[src/rtl/fnd_bcd_counter_pkg.sv]
// Shared constants for the FND BCD counter: active-low 7-segment encodings
// and the BCD-to-segment lookup used by the display driver.
package fnd_pkg;

    localparam logic [3:0] BCD_MAX   = 4'd9;

    localparam logic [6:0] SEG_0     = 7'h40;
    localparam logic [6:0] SEG_1     = 7'h79;
    localparam logic [6:0] SEG_2     = 7'h24;
    localparam logic [6:0] SEG_3     = 7'h30;
    localparam logic [6:0] SEG_4     = 7'h19;
    localparam logic [6:0] SEG_5     = 7'h12;
    localparam logic [6:0] SEG_6     = 7'h02;
    localparam logic [6:0] SEG_7     = 7'h78;
    localparam logic [6:0] SEG_8     = 7'h00;
    localparam logic [6:0] SEG_9     = 7'h10;
    localparam logic [6:0] SEG_BLANK = 7'h7F;

    // Codes 10..15 never occur in a healthy counter; show them as blank.
    function automatic logic [6:0] bcd_to_seg(input logic [3:0] bcd);
        case (bcd)
            4'd0:    return SEG_0;
            4'd1:    return SEG_1;
            4'd2:    return SEG_2;
            4'd3:    return SEG_3;
            4'd4:    return SEG_4;
            4'd5:    return SEG_5;
            4'd6:    return SEG_6;
            4'd7:    return SEG_7;
            4'd8:    return SEG_8;
            4'd9:    return SEG_9;
            default: return SEG_BLANK;
        endcase
    endfunction

endpackage

[src/rtl/fnd_bcd_counter_digit.sv]
// One decade of the BCD chain: steps up or down by one, wrapping 9<->0,
// and flags carry/borrow so the next decade knows when to step.
module fnd_bcd_digit
    import fnd_pkg::*;
(
    input  logic       clk,
    input  logic       rstn,
    input  logic       step,
    input  logic       up,
    input  logic       clr,
    output logic [3:0] digit,
    output logic       cout
);

    logic [3:0] r_digit;

    always_ff @(posedge clk or negedge rstn) begin
        if (!rstn) begin
            r_digit <= 4'd0;
        end else if (clr) begin
            r_digit <= 4'd0;
        end else if (step) begin
            if (up) begin
                r_digit <= (r_digit == BCD_MAX) ? 4'd0 : r_digit + 4'd1;
            end else begin
                r_digit <= (r_digit == 4'd0) ? BCD_MAX : r_digit - 4'd1;
            end
        end
    end

    assign digit = r_digit;
    assign cout  = up ? (r_digit == BCD_MAX) : (r_digit == 4'd0);

endmodule

[src/rtl/fnd_bcd_counter.sv]
// Multi-digit BCD up/down counter with a time-multiplexed common-anode
// 7-segment driver, selectable tick rate and leading-zero blanking.
module fnd_bcd_counter
    import fnd_pkg::*;
#(
    parameter int NDIG    = 8,
    parameter int RATE0   = 1000000,
    parameter int RATE1   = 500000,
    parameter int REFRESH = 125000
)
(
    input  logic              clk,
    input  logic              rstn,
    input  logic              en,
    input  logic              up,
    input  logic              clksel,
    input  logic              clr,
    input  logic              lzb,
    output logic [6:0]        seg,
    output logic [NDIG-1:0]   an,
    output logic [4*NDIG-1:0] count,
    output logic              wrap
);

    localparam int RMAX = (RATE0 > RATE1) ? RATE0 : RATE1;
    localparam int PW   = $clog2(RMAX + 1);
    localparam int RW   = $clog2(REFRESH + 1);
    localparam int SW   = $clog2(NDIG);

    localparam logic [PW-1:0] RATE0_LAST   = PW'(RATE0 - 1);
    localparam logic [PW-1:0] RATE1_LAST   = PW'(RATE1 - 1);
    localparam logic [RW-1:0] REFRESH_LAST = RW'(REFRESH - 1);
    localparam logic [SW-1:0] SCAN_LAST    = SW'(NDIG - 1);

    logic [PW-1:0]   r_presc;
    logic [RW-1:0]   r_refresh;
    logic [SW-1:0]   r_scan;
    logic [6:0]      r_seg;
    logic [NDIG-1:0] r_an;
    logic            r_wrap;

    logic [PW-1:0]   w_rate_last;
    logic            w_tick;
    logic [NDIG:0]   w_chain;
    logic [NDIG-1:0] w_cout;
    logic [NDIG-1:0] w_zero_from;
    logic [NDIG-1:0] w_blank;
    logic [3:0]      w_digit [NDIG];

    // ">=" rather than "==" so a rate switch to a shorter period never overshoots.
    assign w_rate_last = clksel ? RATE1_LAST : RATE0_LAST;
    assign w_tick      = en && (r_presc >= w_rate_last);

    always_ff @(posedge clk or negedge rstn) begin
        if (!rstn) begin
            r_presc <= '0;
        end else if (clr) begin
            r_presc <= '0;
        end else if (en) begin
            r_presc <= w_tick ? '0 : r_presc + PW'(1);
        end
    end

    assign w_chain[0] = w_tick;

    genvar gi;
    generate
        for (gi = 0; gi < NDIG; gi++) begin : g_digit
            fnd_bcd_digit u_digit (
                .clk   (clk),
                .rstn  (rstn),
                .step  (w_chain[gi]),
                .up    (up),
                .clr   (clr),
                .digit (w_digit[gi]),
                .cout  (w_cout[gi])
            );
            assign w_chain[gi+1]      = w_chain[gi] & w_cout[gi];
            assign count[4*gi +: 4]   = w_digit[gi];

            if (gi == NDIG - 1) begin : g_top
                assign w_zero_from[gi] = (w_digit[gi] == 4'd0);
            end else begin : g_lower
                assign w_zero_from[gi] = (w_digit[gi] == 4'd0) & w_zero_from[gi+1];
            end

            if (gi == 0) begin : g_units
                assign w_blank[gi] = 1'b0;
            end else begin : g_upper
                assign w_blank[gi] = lzb & w_zero_from[gi];
            end
        end
    endgenerate

    // A carry out of the top decade is exactly the wrap event.
    always_ff @(posedge clk or negedge rstn) begin
        if (!rstn) begin
            r_wrap <= 1'b0;
        end else begin
            r_wrap <= w_chain[NDIG] & ~clr;
        end
    end

    always_ff @(posedge clk or negedge rstn) begin
        if (!rstn) begin
            r_refresh <= '0;
            r_scan    <= '0;
        end else if (r_refresh == REFRESH_LAST) begin
            r_refresh <= '0;
            r_scan    <= (r_scan == SCAN_LAST) ? '0 : r_scan + SW'(1);
        end else begin
            r_refresh <= r_refresh + RW'(1);
        end
    end

    always_ff @(posedge clk or negedge rstn) begin
        if (!rstn) begin
            r_an  <= '1;
            r_seg <= SEG_BLANK;
        end else begin
            r_an  <= ~(NDIG'(1) << r_scan);
            r_seg <= w_blank[r_scan] ? SEG_BLANK : bcd_to_seg(w_digit[r_scan]);
        end
    end

    assign seg  = r_seg;
    assign an   = r_an;
    assign wrap = r_wrap;

endmodule

[config.mk]
export PLATFORM = asap7
export DESIGN_NAME = fnd_bcd_counter
export DESIGN_NICKNAME = d
export VERILOG_FILES = /design/src/rtl/fnd_bcd_counter_pkg.sv /design/src/rtl/fnd_bcd_counter_digit.sv /design/src/rtl/fnd_bcd_counter.sv
export SDC_FILE = /design/constraint.sdc
export NUM_CORES = 1
export LEC_CHECK = 0
export BUFFER_PORTS_ARGS = -buffer_cell BUFx2_ASAP7_75t_R
export CAP_MARGIN = 10
export CORE_MARGIN = 1.2
export CORE_UTILIZATION = 32
export CORNER = WC
export CTS_CLUSTER_DIAMETER = 50
export DETAILED_ROUTE_END_ITERATION = 7
export GPL_TIMING_DRIVEN = 0
export HOLD_SLACK_MARGIN = 10.0
export PLACE_DENSITY = 0.51
export SYNTH_ARGS = -nofsm -noshare
export SYNTH_HDL_FRONTEND = slang
export SYNTH_HIERARCHICAL = 1
export SYNTH_MINIMUM_KEEP_SIZE = 0
export SYNTH_SLANG_ARGS = --single-unit
[constraint.sdc]
# times in ps, capacitances in fF
create_clock -name clk -period 830 [get_ports clk]
set_input_delay 207.5 -clock clk [delete_from_list [all_inputs] [get_ports clk]]
set_output_delay 207.5 -clock clk [all_outputs]
set_load 2 [all_outputs]
==> results of run 1 <==
==> logic make-up after synthesis <==
kind of cell	share of synthesized area, %
flip-flops	36.5
AND/OR/NAND/NOR	26.4
buffers and inverters	9.91
other	0.431
AO/OA/AOI/OAI	20.4
XOR/XNOR	6.32
==> sequential cells by signal, indices dropped and copies added, names as in the netlist <==
signal,flops
seg,7
wrap,1
an,8
g_digit.u_digit/digit,32
r_scan,3
r_refresh,17
r_presc,20
==> per-layer routing <==
metal	up-vias	global-route usage [%]
M5	0	1.45
M3	233	12.6
M7	-	0
M4	35	1.72
M2	3740	15.5
M6	0	0
M1	2576	-
==> final cells by class <==
type                    instances  area [um2]
fillers                      1482         176
multi-input cells             449        48.6
flip-flops and latches         88        33.4
repair buffers                 57        4.87
plain buffers                  55        4.77
inverters                      92        4.29
tie cells                      88        3.85
well taps                     124        3.62
clock buffers                  11        1.30
clock inverters                 5       0.962
==> placed cells by master (no fill, tap or decap), types with 11 or more instances in the layout <==
| cell type | count |
|---|---|
| DFFASRHQNx1 | 88 |
| OR5x1 | 11 |
| AND2x2 | 54 |
| AND3x1 | 45 |
| NAND2x1 | 20 |
| INVx1 | 83 |
| OA211x2 | 30 |
| BUFx2 | 88 |
| OR2x2 | 12 |
| OR3x1 | 25 |
| OR4x1 | 25 |
| AO21x1 | 26 |
| TIEHIx1 | 88 |
| BUFx4f | 16 |
| XNOR2x2 | 13 |
| NOR2x1 | 35 |
| XOR2x2 | 23 |
| OA21x2 | 25 |
| AND4x1 | 24 |
| OAI21x1 | 36 |
==> per-stage QoR <==
stage / power (uW) / instance area (um2) / std cells / hold slack [ps]
2_1_floorplan: 69.3 / 94.8 / 772 / 90.6
3_3_place_gp: 74.1 / 102 / 950 / 95.5
3_5_place_dp: 75.2 / 103 / 953 / 96.6
4_1_cts: 140 / 106 / 969 / 96.2
5_1_grt: 144 / 106 / 969 / 99.2
6_report: 138 / 106 / 969 / 95.6
==> power groups by stage <==
stage	clock [uW]	combinational, uW	sequential (uW)
2_1_floorplan	0	9.61	59.7
3_3_place_gp	0	14.4	59.7
3_5_place_dp	0	15.5	59.7
4_1_cts	67.1	15.5	57.7
5_1_grt	70.0	16.5	57.7
6_report	64.7	15.4	57.7
==> worst max path at each step <==
stage,startpoint,slack [ps],depth (start not counted),endpoint
after global routing,r_presc[0]$_DFFE_PN0P_,142,11,g_digit[4].u_digit/digit[1]$_DFFE_PN0P_
final,r_presc[0]$_DFFE_PN0P_,165,11,g_digit[4].u_digit/digit[1]$_DFFE_PN0P_
after CTS,r_presc[0]$_DFFE_PN0P_,161,11,g_digit[4].u_digit/digit[1]$_DFFE_PN0P_
after detailed placement,up,66,9,g_digit[7].u_digit/digit[1]$_DFFE_PN0P_
after global placement,up,65,9,g_digit[7].u_digit/digit[1]$_DFFE_PN0P_
after floorplan,clksel,169,10,g_digit[4].u_digit/digit[1]$_DFFE_PN0P_
==> worst max-delay path, cell delays in order (launching register included) <==
cell and delay [ps]:
DFFASRHQNx1 121, OR4x1 63, BUFx3 40, AO211x2 38, AO21x1 32, AO221x1 47
BUFx2 45, NAND2x2 50, AND5x1 70, BUFx2 45, AND4x1 50, OA21x2 33
==> metrics, run 1 <==
# port buffers=54; top cell type's share of synthesized area=36.5%; Net Sw Power=48.4 uW; Die Ht=19.3 um; Place WS=65.9 ps; kind of critical path=reg2reg; core area=282 um2; nets=847; Wirelength per Cell=2.00 um; global-route wire length before repair=3050 um; Max Clk Rate=1500 MHz; Hold-fix buffers, CTS=0; post-synthesis sequential area ratio=36.5%; asr flop ratio synth=100%; clock latency on the worst-skew pair=99 ps; period utilization=80.2%; Cell Area, Synth=91.4 um2; Switching Share=35.1%; cell area power density=1310 nW/um2; CP arrival=737 ps; io pins=55; syn_area_per_cell=0.132 um2; Bufs on Longest Clock Path=2; reg2reg path depth=11; Hold/Removal Path Class=reg2reg; Core Rows=62; Residual DRC=0; Endpoint, Worst Hold=r_refresh[0]$_DFF_PN0_; final critical-path required period=665 ps; ys flop type=DFFASRHQNx1; final core utilization=37.4%; DRT M2 WL=853 um; vias in the first global route=6009; Final WS setup=165 ps; R2R Path Start=r_presc[0]$_DFFE_PN0P_; top post-synthesis cells by count=DFFASRHQNx1, INVx1, AND2x2; Fin. Hold Viols=0; largest net degree at the start of global routing=33; Clock Sinks=88; CTS tree=built; Relative slew margins=26.8%; M3 WL=933 um; CP max FO=10; post-route setup TNS=0 ps; CP startpoint kind=flop; Die Area=372 um2; Combinational Power Share=11.2%; Area Growth Syn to Fin=15.5%; Yosys top cell by area=DFFASRHQNx1; CTS root buf=BUFx4; Gates resized, CTS repair=0; Slew Limit Fails=0; Global Route Usage Sum=6.41%; DR pass1 iterations=3; Hold Startpoint=r_refresh[0]$_DFF_PN0_; drt total wl=1940 um; CP required=901 ps; vias per cell=6.79; final setup skew=8.96 ps; H-Tree Level Count=3; leading cell type by number of instances after synthesis=DFFASRHQNx1; Die X=19.3 um; layout cell share with drive strength beyond 1=35.6%; result of the run=finished, final reports clean; routed wire length on M4=116 um; depth of the worst hold-timing path=0; gpl congestion=0.527; Clock Power Share=47.0%; Critical Path Sink Type=flop; dpl hpwl=1440 um; post-synthesis register bit count=88; top cells by area, synth=DFFASRHQNx1, AND2x2, OAI21x1; Peak VDD IR=379 uV; DRT antenna net count=0; top routing layer used=M5; number of buffers created by CTS=9; Antenna Cells=0; starting density of the core=32.4%; worst-margin pin slew=234 ps; Max-Cap Viols=0; Post-Synthesis Cells=693; YS warnings=40; post-synth cell types=38; Final setup viols=0; clock slew at reported path FFs=46 ps; Leak Pwr=1.32 uW; initial drt markers=273; worst r2r dst=g_digit[4].u_digit/digit[1]$_DFFE_PN0P_; total global routing overflow=0; Reg2Reg Setup Slack=165 ps; RSZ-0062 raised after global routing=false; register share of total power=41.8%; post-CTS setup repair buffer count=0; Via Count=6584; Pint=88.1 uW
No activity file was read; power rests on OpenSTA's default activity.
==> run 2: changes to the inputs <==
--- a/config.mk
+++ b/config.mk
@@ -14,7 +14,7 @@
 export DETAILED_ROUTE_END_ITERATION = 7
 export GPL_TIMING_DRIVEN = 0
 export HOLD_SLACK_MARGIN = 10.0
-export PLACE_DENSITY = 0.51
+export PLACE_DENSITY = 0.53
 export SYNTH_ARGS = -nofsm -noshare
 export SYNTH_HDL_FRONTEND = slang
 export SYNTH_HIERARCHICAL = 1
==> constraint.sdc (replaced) <==
# times in ps, capacitances in fF
create_clock -name clk -period 590 [get_ports clk]
set_input_delay 147.5 -clock clk [delete_from_list [all_inputs] [get_ports clk]]
set_output_delay 147.5 -clock clk [all_outputs]
set_load 2 [all_outputs]
==> metrics, run 2 (synthesis gave the netlist of run 1 again) <==
Die X=19.3 um; R2R Path Start=r_presc[2]$_DFFE_PN0P_; Area Growth Syn to Fin=16.2%; Max Clk Rate=1730 MHz; clock latency on the worst-skew pair=98 ps; total power=186 uW; starting density of the core=32.4%; vias in the first global route=5899; Antenna Cells=0; Bufs on Longest Clock Path=2; crit-path cells=OR4x1, AO211x2, AO21x1, AO221x1, BUFx6f, NAND2x2, AND5x1, BUFx3, AND4x1, OA21x2; core area=282 um2; Via Count=6721; CP startpoint=r_presc[2]$_DFFE_PN0P_; CP max stage delay=109 ps; Die Area=372 um2; DRT antenna net count=0; nets=856; Wirelength per Cell=2.01 um; # port buffers=54; Global Route Usage Sum=6.46%; Slew Limit Fails=0; Max-Cap Viols=0; drt total wl=1960 um; initial drt markers=156; Die Ht=19.3 um; most frequent cells in the layout=BUFx2, DFFASRHQNx1, TIEHIx1; Leak Pwr=1.35 uW; Final setup viols=0; global-route wire length before repair=3070 um; clock slew at reported path FFs=44 ps; Critical Path Sink Type=flop; H-Tree Level Count=3; Largest register FFs=32; CTS root buf=BUFx4; Peak VDD IR=1040 uV; cell area power density=1750 nW/um2; CP max FO=5; CTS tree=built; CP required=660 ps; Crit-path slowest cell=DFFASRHQNx1; result of the run=finished, final reports clean; CP arrival=646 ps; Clock Sinks=88; Hold/Removal Path Class=in2async; DR pass1 iterations=4; total global routing overflow=0; worst-margin pin slew=241 ps; period utilization=97.7%; Hold-fix buffers, CTS=0; largest net degree at the start of global routing=33; gpl congestion=0.547; Core Rows=62; io pins=55; dpl hpwl=1420 um; layout cell share with drive strength beyond 1=36.6%; Fin. Hold Viols=0; CP startpoint kind=flop; final cell count without fillers=977; Placed Instances=953; vias per cell=6.88; Relative slew margins=24.8%; kind of critical path=reg2reg; final setup skew=7.60 ps; RSZ-0062 raised after global routing=true; final critical-path required period=576 ps; number of buffers created by CTS=9; Residual DRC=0
==> run 2: through the flow <==
stage / hold WS (ps) / instance area, um2 / setup TNS, ps / worst slack [ps] / utilization (%)
floorplan: 90.6 / 94.9 / -2.89 / -2.89 / -
global placement: 95.7 / 102 / -2511 / -102 / 36.3
detailed placement: 96.8 / 103 / -2454 / -103 / 36.7
CTS: 61.6 / 106 / -6.55 / -6.55 / 37.6
global route: 56.5 / 106 / -2.01 / -2.01 / 37.6
finish: 65.8 / 106 / 0 / 13.6 / 37.6
==> run 2: path summary, 6_finish.rpt <==
| check | endpoint | slack [ps] | cells after the start |
|---|---|---|---|
| min reg2reg | r_refresh[0]$_DFF_PN0_ | 96 | 0 |
| max in group asynchronous | an[2]$_DFF_PN1_ | 373 | 4 |
| max reg2reg | g_digit[4].u_digit/digit[1]$_DFFE_PN0P_ | 14 | 10 |
| min | r_presc[9]$_DFFE_PN0P_ | 66 | 2 |
| max | g_digit[4].u_digit/digit[1]$_DFFE_PN0P_ | 14 | 10 |
| min in group clk | r_refresh[0]$_DFF_PN0_ | 96 | 0 |
==> run 2: cell type report <==
type | instances | area, um2
timing repair buffer | 67 | 5.69
multi-input combinational | 450 | 48.8
clock buffer | 10 | 1.12
sequential | 88 | 33.4
inverter | 92 | 4.32
buffer | 53 | 4.77
tap | 124 | 3.62
tie | 88 | 3.85
clock inverter | 5 | 0.685
fill | 1465 | 176
==> run 2: where the power goes <==
part	leakage [uW]	total, uW	switching, uW	internal, uW
clock	0.0270	82.9	51.7	31.2
combinational	1.15	21.9	13.5	7.23
sequential	0.173	81.0	0.333	80.5
==> run 2: repair_timing <==
action	in CTS	in global routing
setup buffers	7	3
gates resized for setup	6	4
pin swaps	3	5
gates cloned	1	0
setup endpoints to repair	30	15
==> run 2: layer usage <==
metal / global-route usage, % / vias to the layer above / wire, um
M1: - / 2594 / -
M7: 0 / - / 0
M2: 15.7 / 3838 / 839
M6: 0 / 0 / 0
M3: 12.7 / 258 / 954
M5: 0.982 / 0 / 29
M4: 2.14 / 31 / 136
==> run 2: critical path, delay by kind of cell (launching register included) <==
kind / cells / cell delay [ps]
and+or+nand+nor: 4 / 212
AOI/OAI and AO/OA: 4 / 154
buffers and inverters: 2 / 70
DFF: 1 / 109
==> run 3: changes to the inputs <==
--- a/config.mk
+++ b/config.mk
@@ -5,12 +5,12 @@
 export SDC_FILE = /design/constraint.sdc
 export NUM_CORES = 1
 export LEC_CHECK = 0
-export BUFFER_PORTS_ARGS = -buffer_cell BUFx2_ASAP7_75t_R
+export BUFFER_PORTS_ARGS = -buffer_cell BUFx3_ASAP7_75t_R
 export CAP_MARGIN = 10
 export CORE_MARGIN = 1.2
 export CORE_UTILIZATION = 32
 export CORNER = WC
-export CTS_CLUSTER_DIAMETER = 50
+export CTS_BUF_LIST = BUFx8_ASAP7_75t_R
 export DETAILED_ROUTE_END_ITERATION = 7
 export GPL_TIMING_DRIVEN = 0
 export HOLD_SLACK_MARGIN = 10.0
==> metrics, run 3 (synthesis gave the netlist of run 1 again) <==
result of the run=finished, final reports clean; Via Count=6782; DR pass1 iterations=4; largest net degree at the start of global routing=33; global-route wire length before repair=3110 um; Net Sw Power=67.1 uW; Antenna Cells=0; Filler Cell Count=1468; CP max stage delay=99 ps; Die Area=372 um2; Leak Pwr=1.42 uW; # port buffers=54; nets=862; Area Growth Syn to Fin=18.0%; final cell count without fillers=983; Hold/Removal Path Class=in2async; kind of critical path=reg2reg; register share of total power=40.3%; Slew Limit Fails=0; CP startpoint kind=flop; R2R Path Start=r_presc[3]$_DFFE_PN0P_; most frequent cells in the layout=DFFASRHQNx1, TIEHIx1, INVx1; gpl congestion=0.545; clock latency on the worst-skew pair=79 ps; worst-margin pin slew=157 ps; CP max FO=6; starting density of the core=32.4%; Place WS=-76.8 ps; CP required=639 ps; final critical-path required period=572 ps; dpl hpwl=1440 um; Die X=19.3 um; CP arrival=621 ps; worst r2r dst=g_digit[4].u_digit/digit[1]$_DFFE_PN0P_; io pins=55; Clock Sinks=88; Residual DRC=0; Peak VDD IR=955 uV; Relative slew margins=50.8%; clock slew at reported path FFs=28 ps; Critical Path Sink Type=flop; Final WS setup=18.2 ps; post-route setup TNS=0 ps; Pint=134 uW; final setup skew=5.51 ps; Min Hold Slack=63.8 ps; H-Tree Level Count=3; cell area power density=1870 nW/um2; Fin. Hold Viols=0; number of buffers created by CTS=9; Global Route Usage Sum=6.51%; Crit-path slowest cell=DFFASRHQNx1; Die Ht=19.3 um; crit-path cells=OR4x1, AO211x2, AO21x1, AO221x1, BUFx6f, NAND2x2, AND5x1, BUFx3, AND4x1, OA21x2; Combinational Power Share=11.1%; Placed Instances=953; Core Rows=62; Bufs on Longest Clock Path=2; period utilization=96.9%; initial drt markers=171; drt total wl=2000 um; Final setup viols=0; Wirelength per Cell=2.03 um; Largest register FFs=32; CTS root buf=BUFx8; CTS tree=built; total global routing overflow=0; vias in the first global route=6059; Max Clk Rate=1750 MHz; Clock Power Share=48.6%; RSZ-0062 raised after global routing=false; reg2reg path depth=10; DRT antenna net count=0; Max-Cap Viols=0; core area=282 um2; Switching Share=33.2%; final std cell area, no fill=108 um2; total placed instance area=104 um2; layout cell share with drive strength beyond 1=36.8%; vias per cell=6.90; Reg2Reg Setup Slack=18 ps
run 3: cell count changes in the layout (fill, tap and decap cells not counted), moves of 9 or more:
cell / before / now
BUFx2: 88 / 42
BUFx8: 0 / 9
BUFx3: 11 / 63
BUFx4: 10 / 0
run 3: stage by stage:
stage | power (uW) | utilization, %
6_report | 202 | 38.2
3_3_place_gp | 104 | 36.6
2_1_floorplan | 97.0 | -
5_1_grt | 210 | 38.2
3_5_place_dp | 106 | 36.9
4_1_cts | 204 | 38.1
run 3: final cells by class:
type	count	area (um2)	area share, %
multi-input cells	450	48.7	45.2
flip-flops and latches	88	33.4	30.9
repair buffers	73	6.90	6.40
plain buffers	53	4.77	4.42
inverters	92	4.30	3.99
tie cells	88	3.85	3.57
well taps	124	3.62	3.35
clock buffers	9	1.57	1.46
clock inverters	6	0.744	0.690
run 3: power groups by stage:
stage / logic, uW / clock network (uW) / registers, uW
3_3_place_gp: 19.9 / 0 / 83.9
3_5_place_dp: 21.6 / 0 / 83.9
4_1_cts: 22.4 / 101 / 81.5
5_1_grt: 23.9 / 104 / 81.4
6_report: 22.4 / 98.2 / 81.5
2_1_floorplan: 13.1 / 0 / 83.9
run 3: critical path: cells and delay by family (launching register included):
kind / cells / cell delay (ps)
flops: 1 / 99
simple gates: 4 / 214
compound gates: 4 / 154
buf+inv: 2 / 72
run 3: repair_timing:
item                       4_1_cts  5_1_grt
setup endpoints to repair       30        8
setup buffers                   11        5
gates resized for setup          6        1
hold buffers                     0        0
pin swaps                        2        3
gates cloned                     1        0
run 3: worst max path at each step:
stage | endpoint | start
floorplan | g_digit[4].u_digit/digit[1]$_DFFE_PN0P_ | r_presc[0]$_DFFE_PN0P_
global placement | g_digit[4].u_digit/digit[1]$_DFFE_PN0P_ | clksel
detailed placement | g_digit[4].u_digit/digit[1]$_DFFE_PN0P_ | clksel
CTS | g_digit[4].u_digit/digit[1]$_DFFE_PN0P_ | r_presc[3]$_DFFE_PN0P_
global route | g_digit[4].u_digit/digit[1]$_DFFE_PN0P_ | r_presc[13]$_DFFE_PN0P_
finish | g_digit[4].u_digit/digit[1]$_DFFE_PN0P_ | r_presc[3]$_DFFE_PN0P_
run 3: layer usage:
layer | routed length, um | vias to the layer above | global-route usage (%) | part of all wire (%)
M3 | 988 | 232 | 13.2 | 49
M7 | 0 | - | 0 | 0
M5 | 29 | 0 | 1.11 | 1.5
M4 | 137 | 32 | 1.96 | 6.9
M2 | 840 | 3912 | 15.4 | 42
M1 | - | 2606 | - | -
M6 | 0 | 0 | 0 | 0
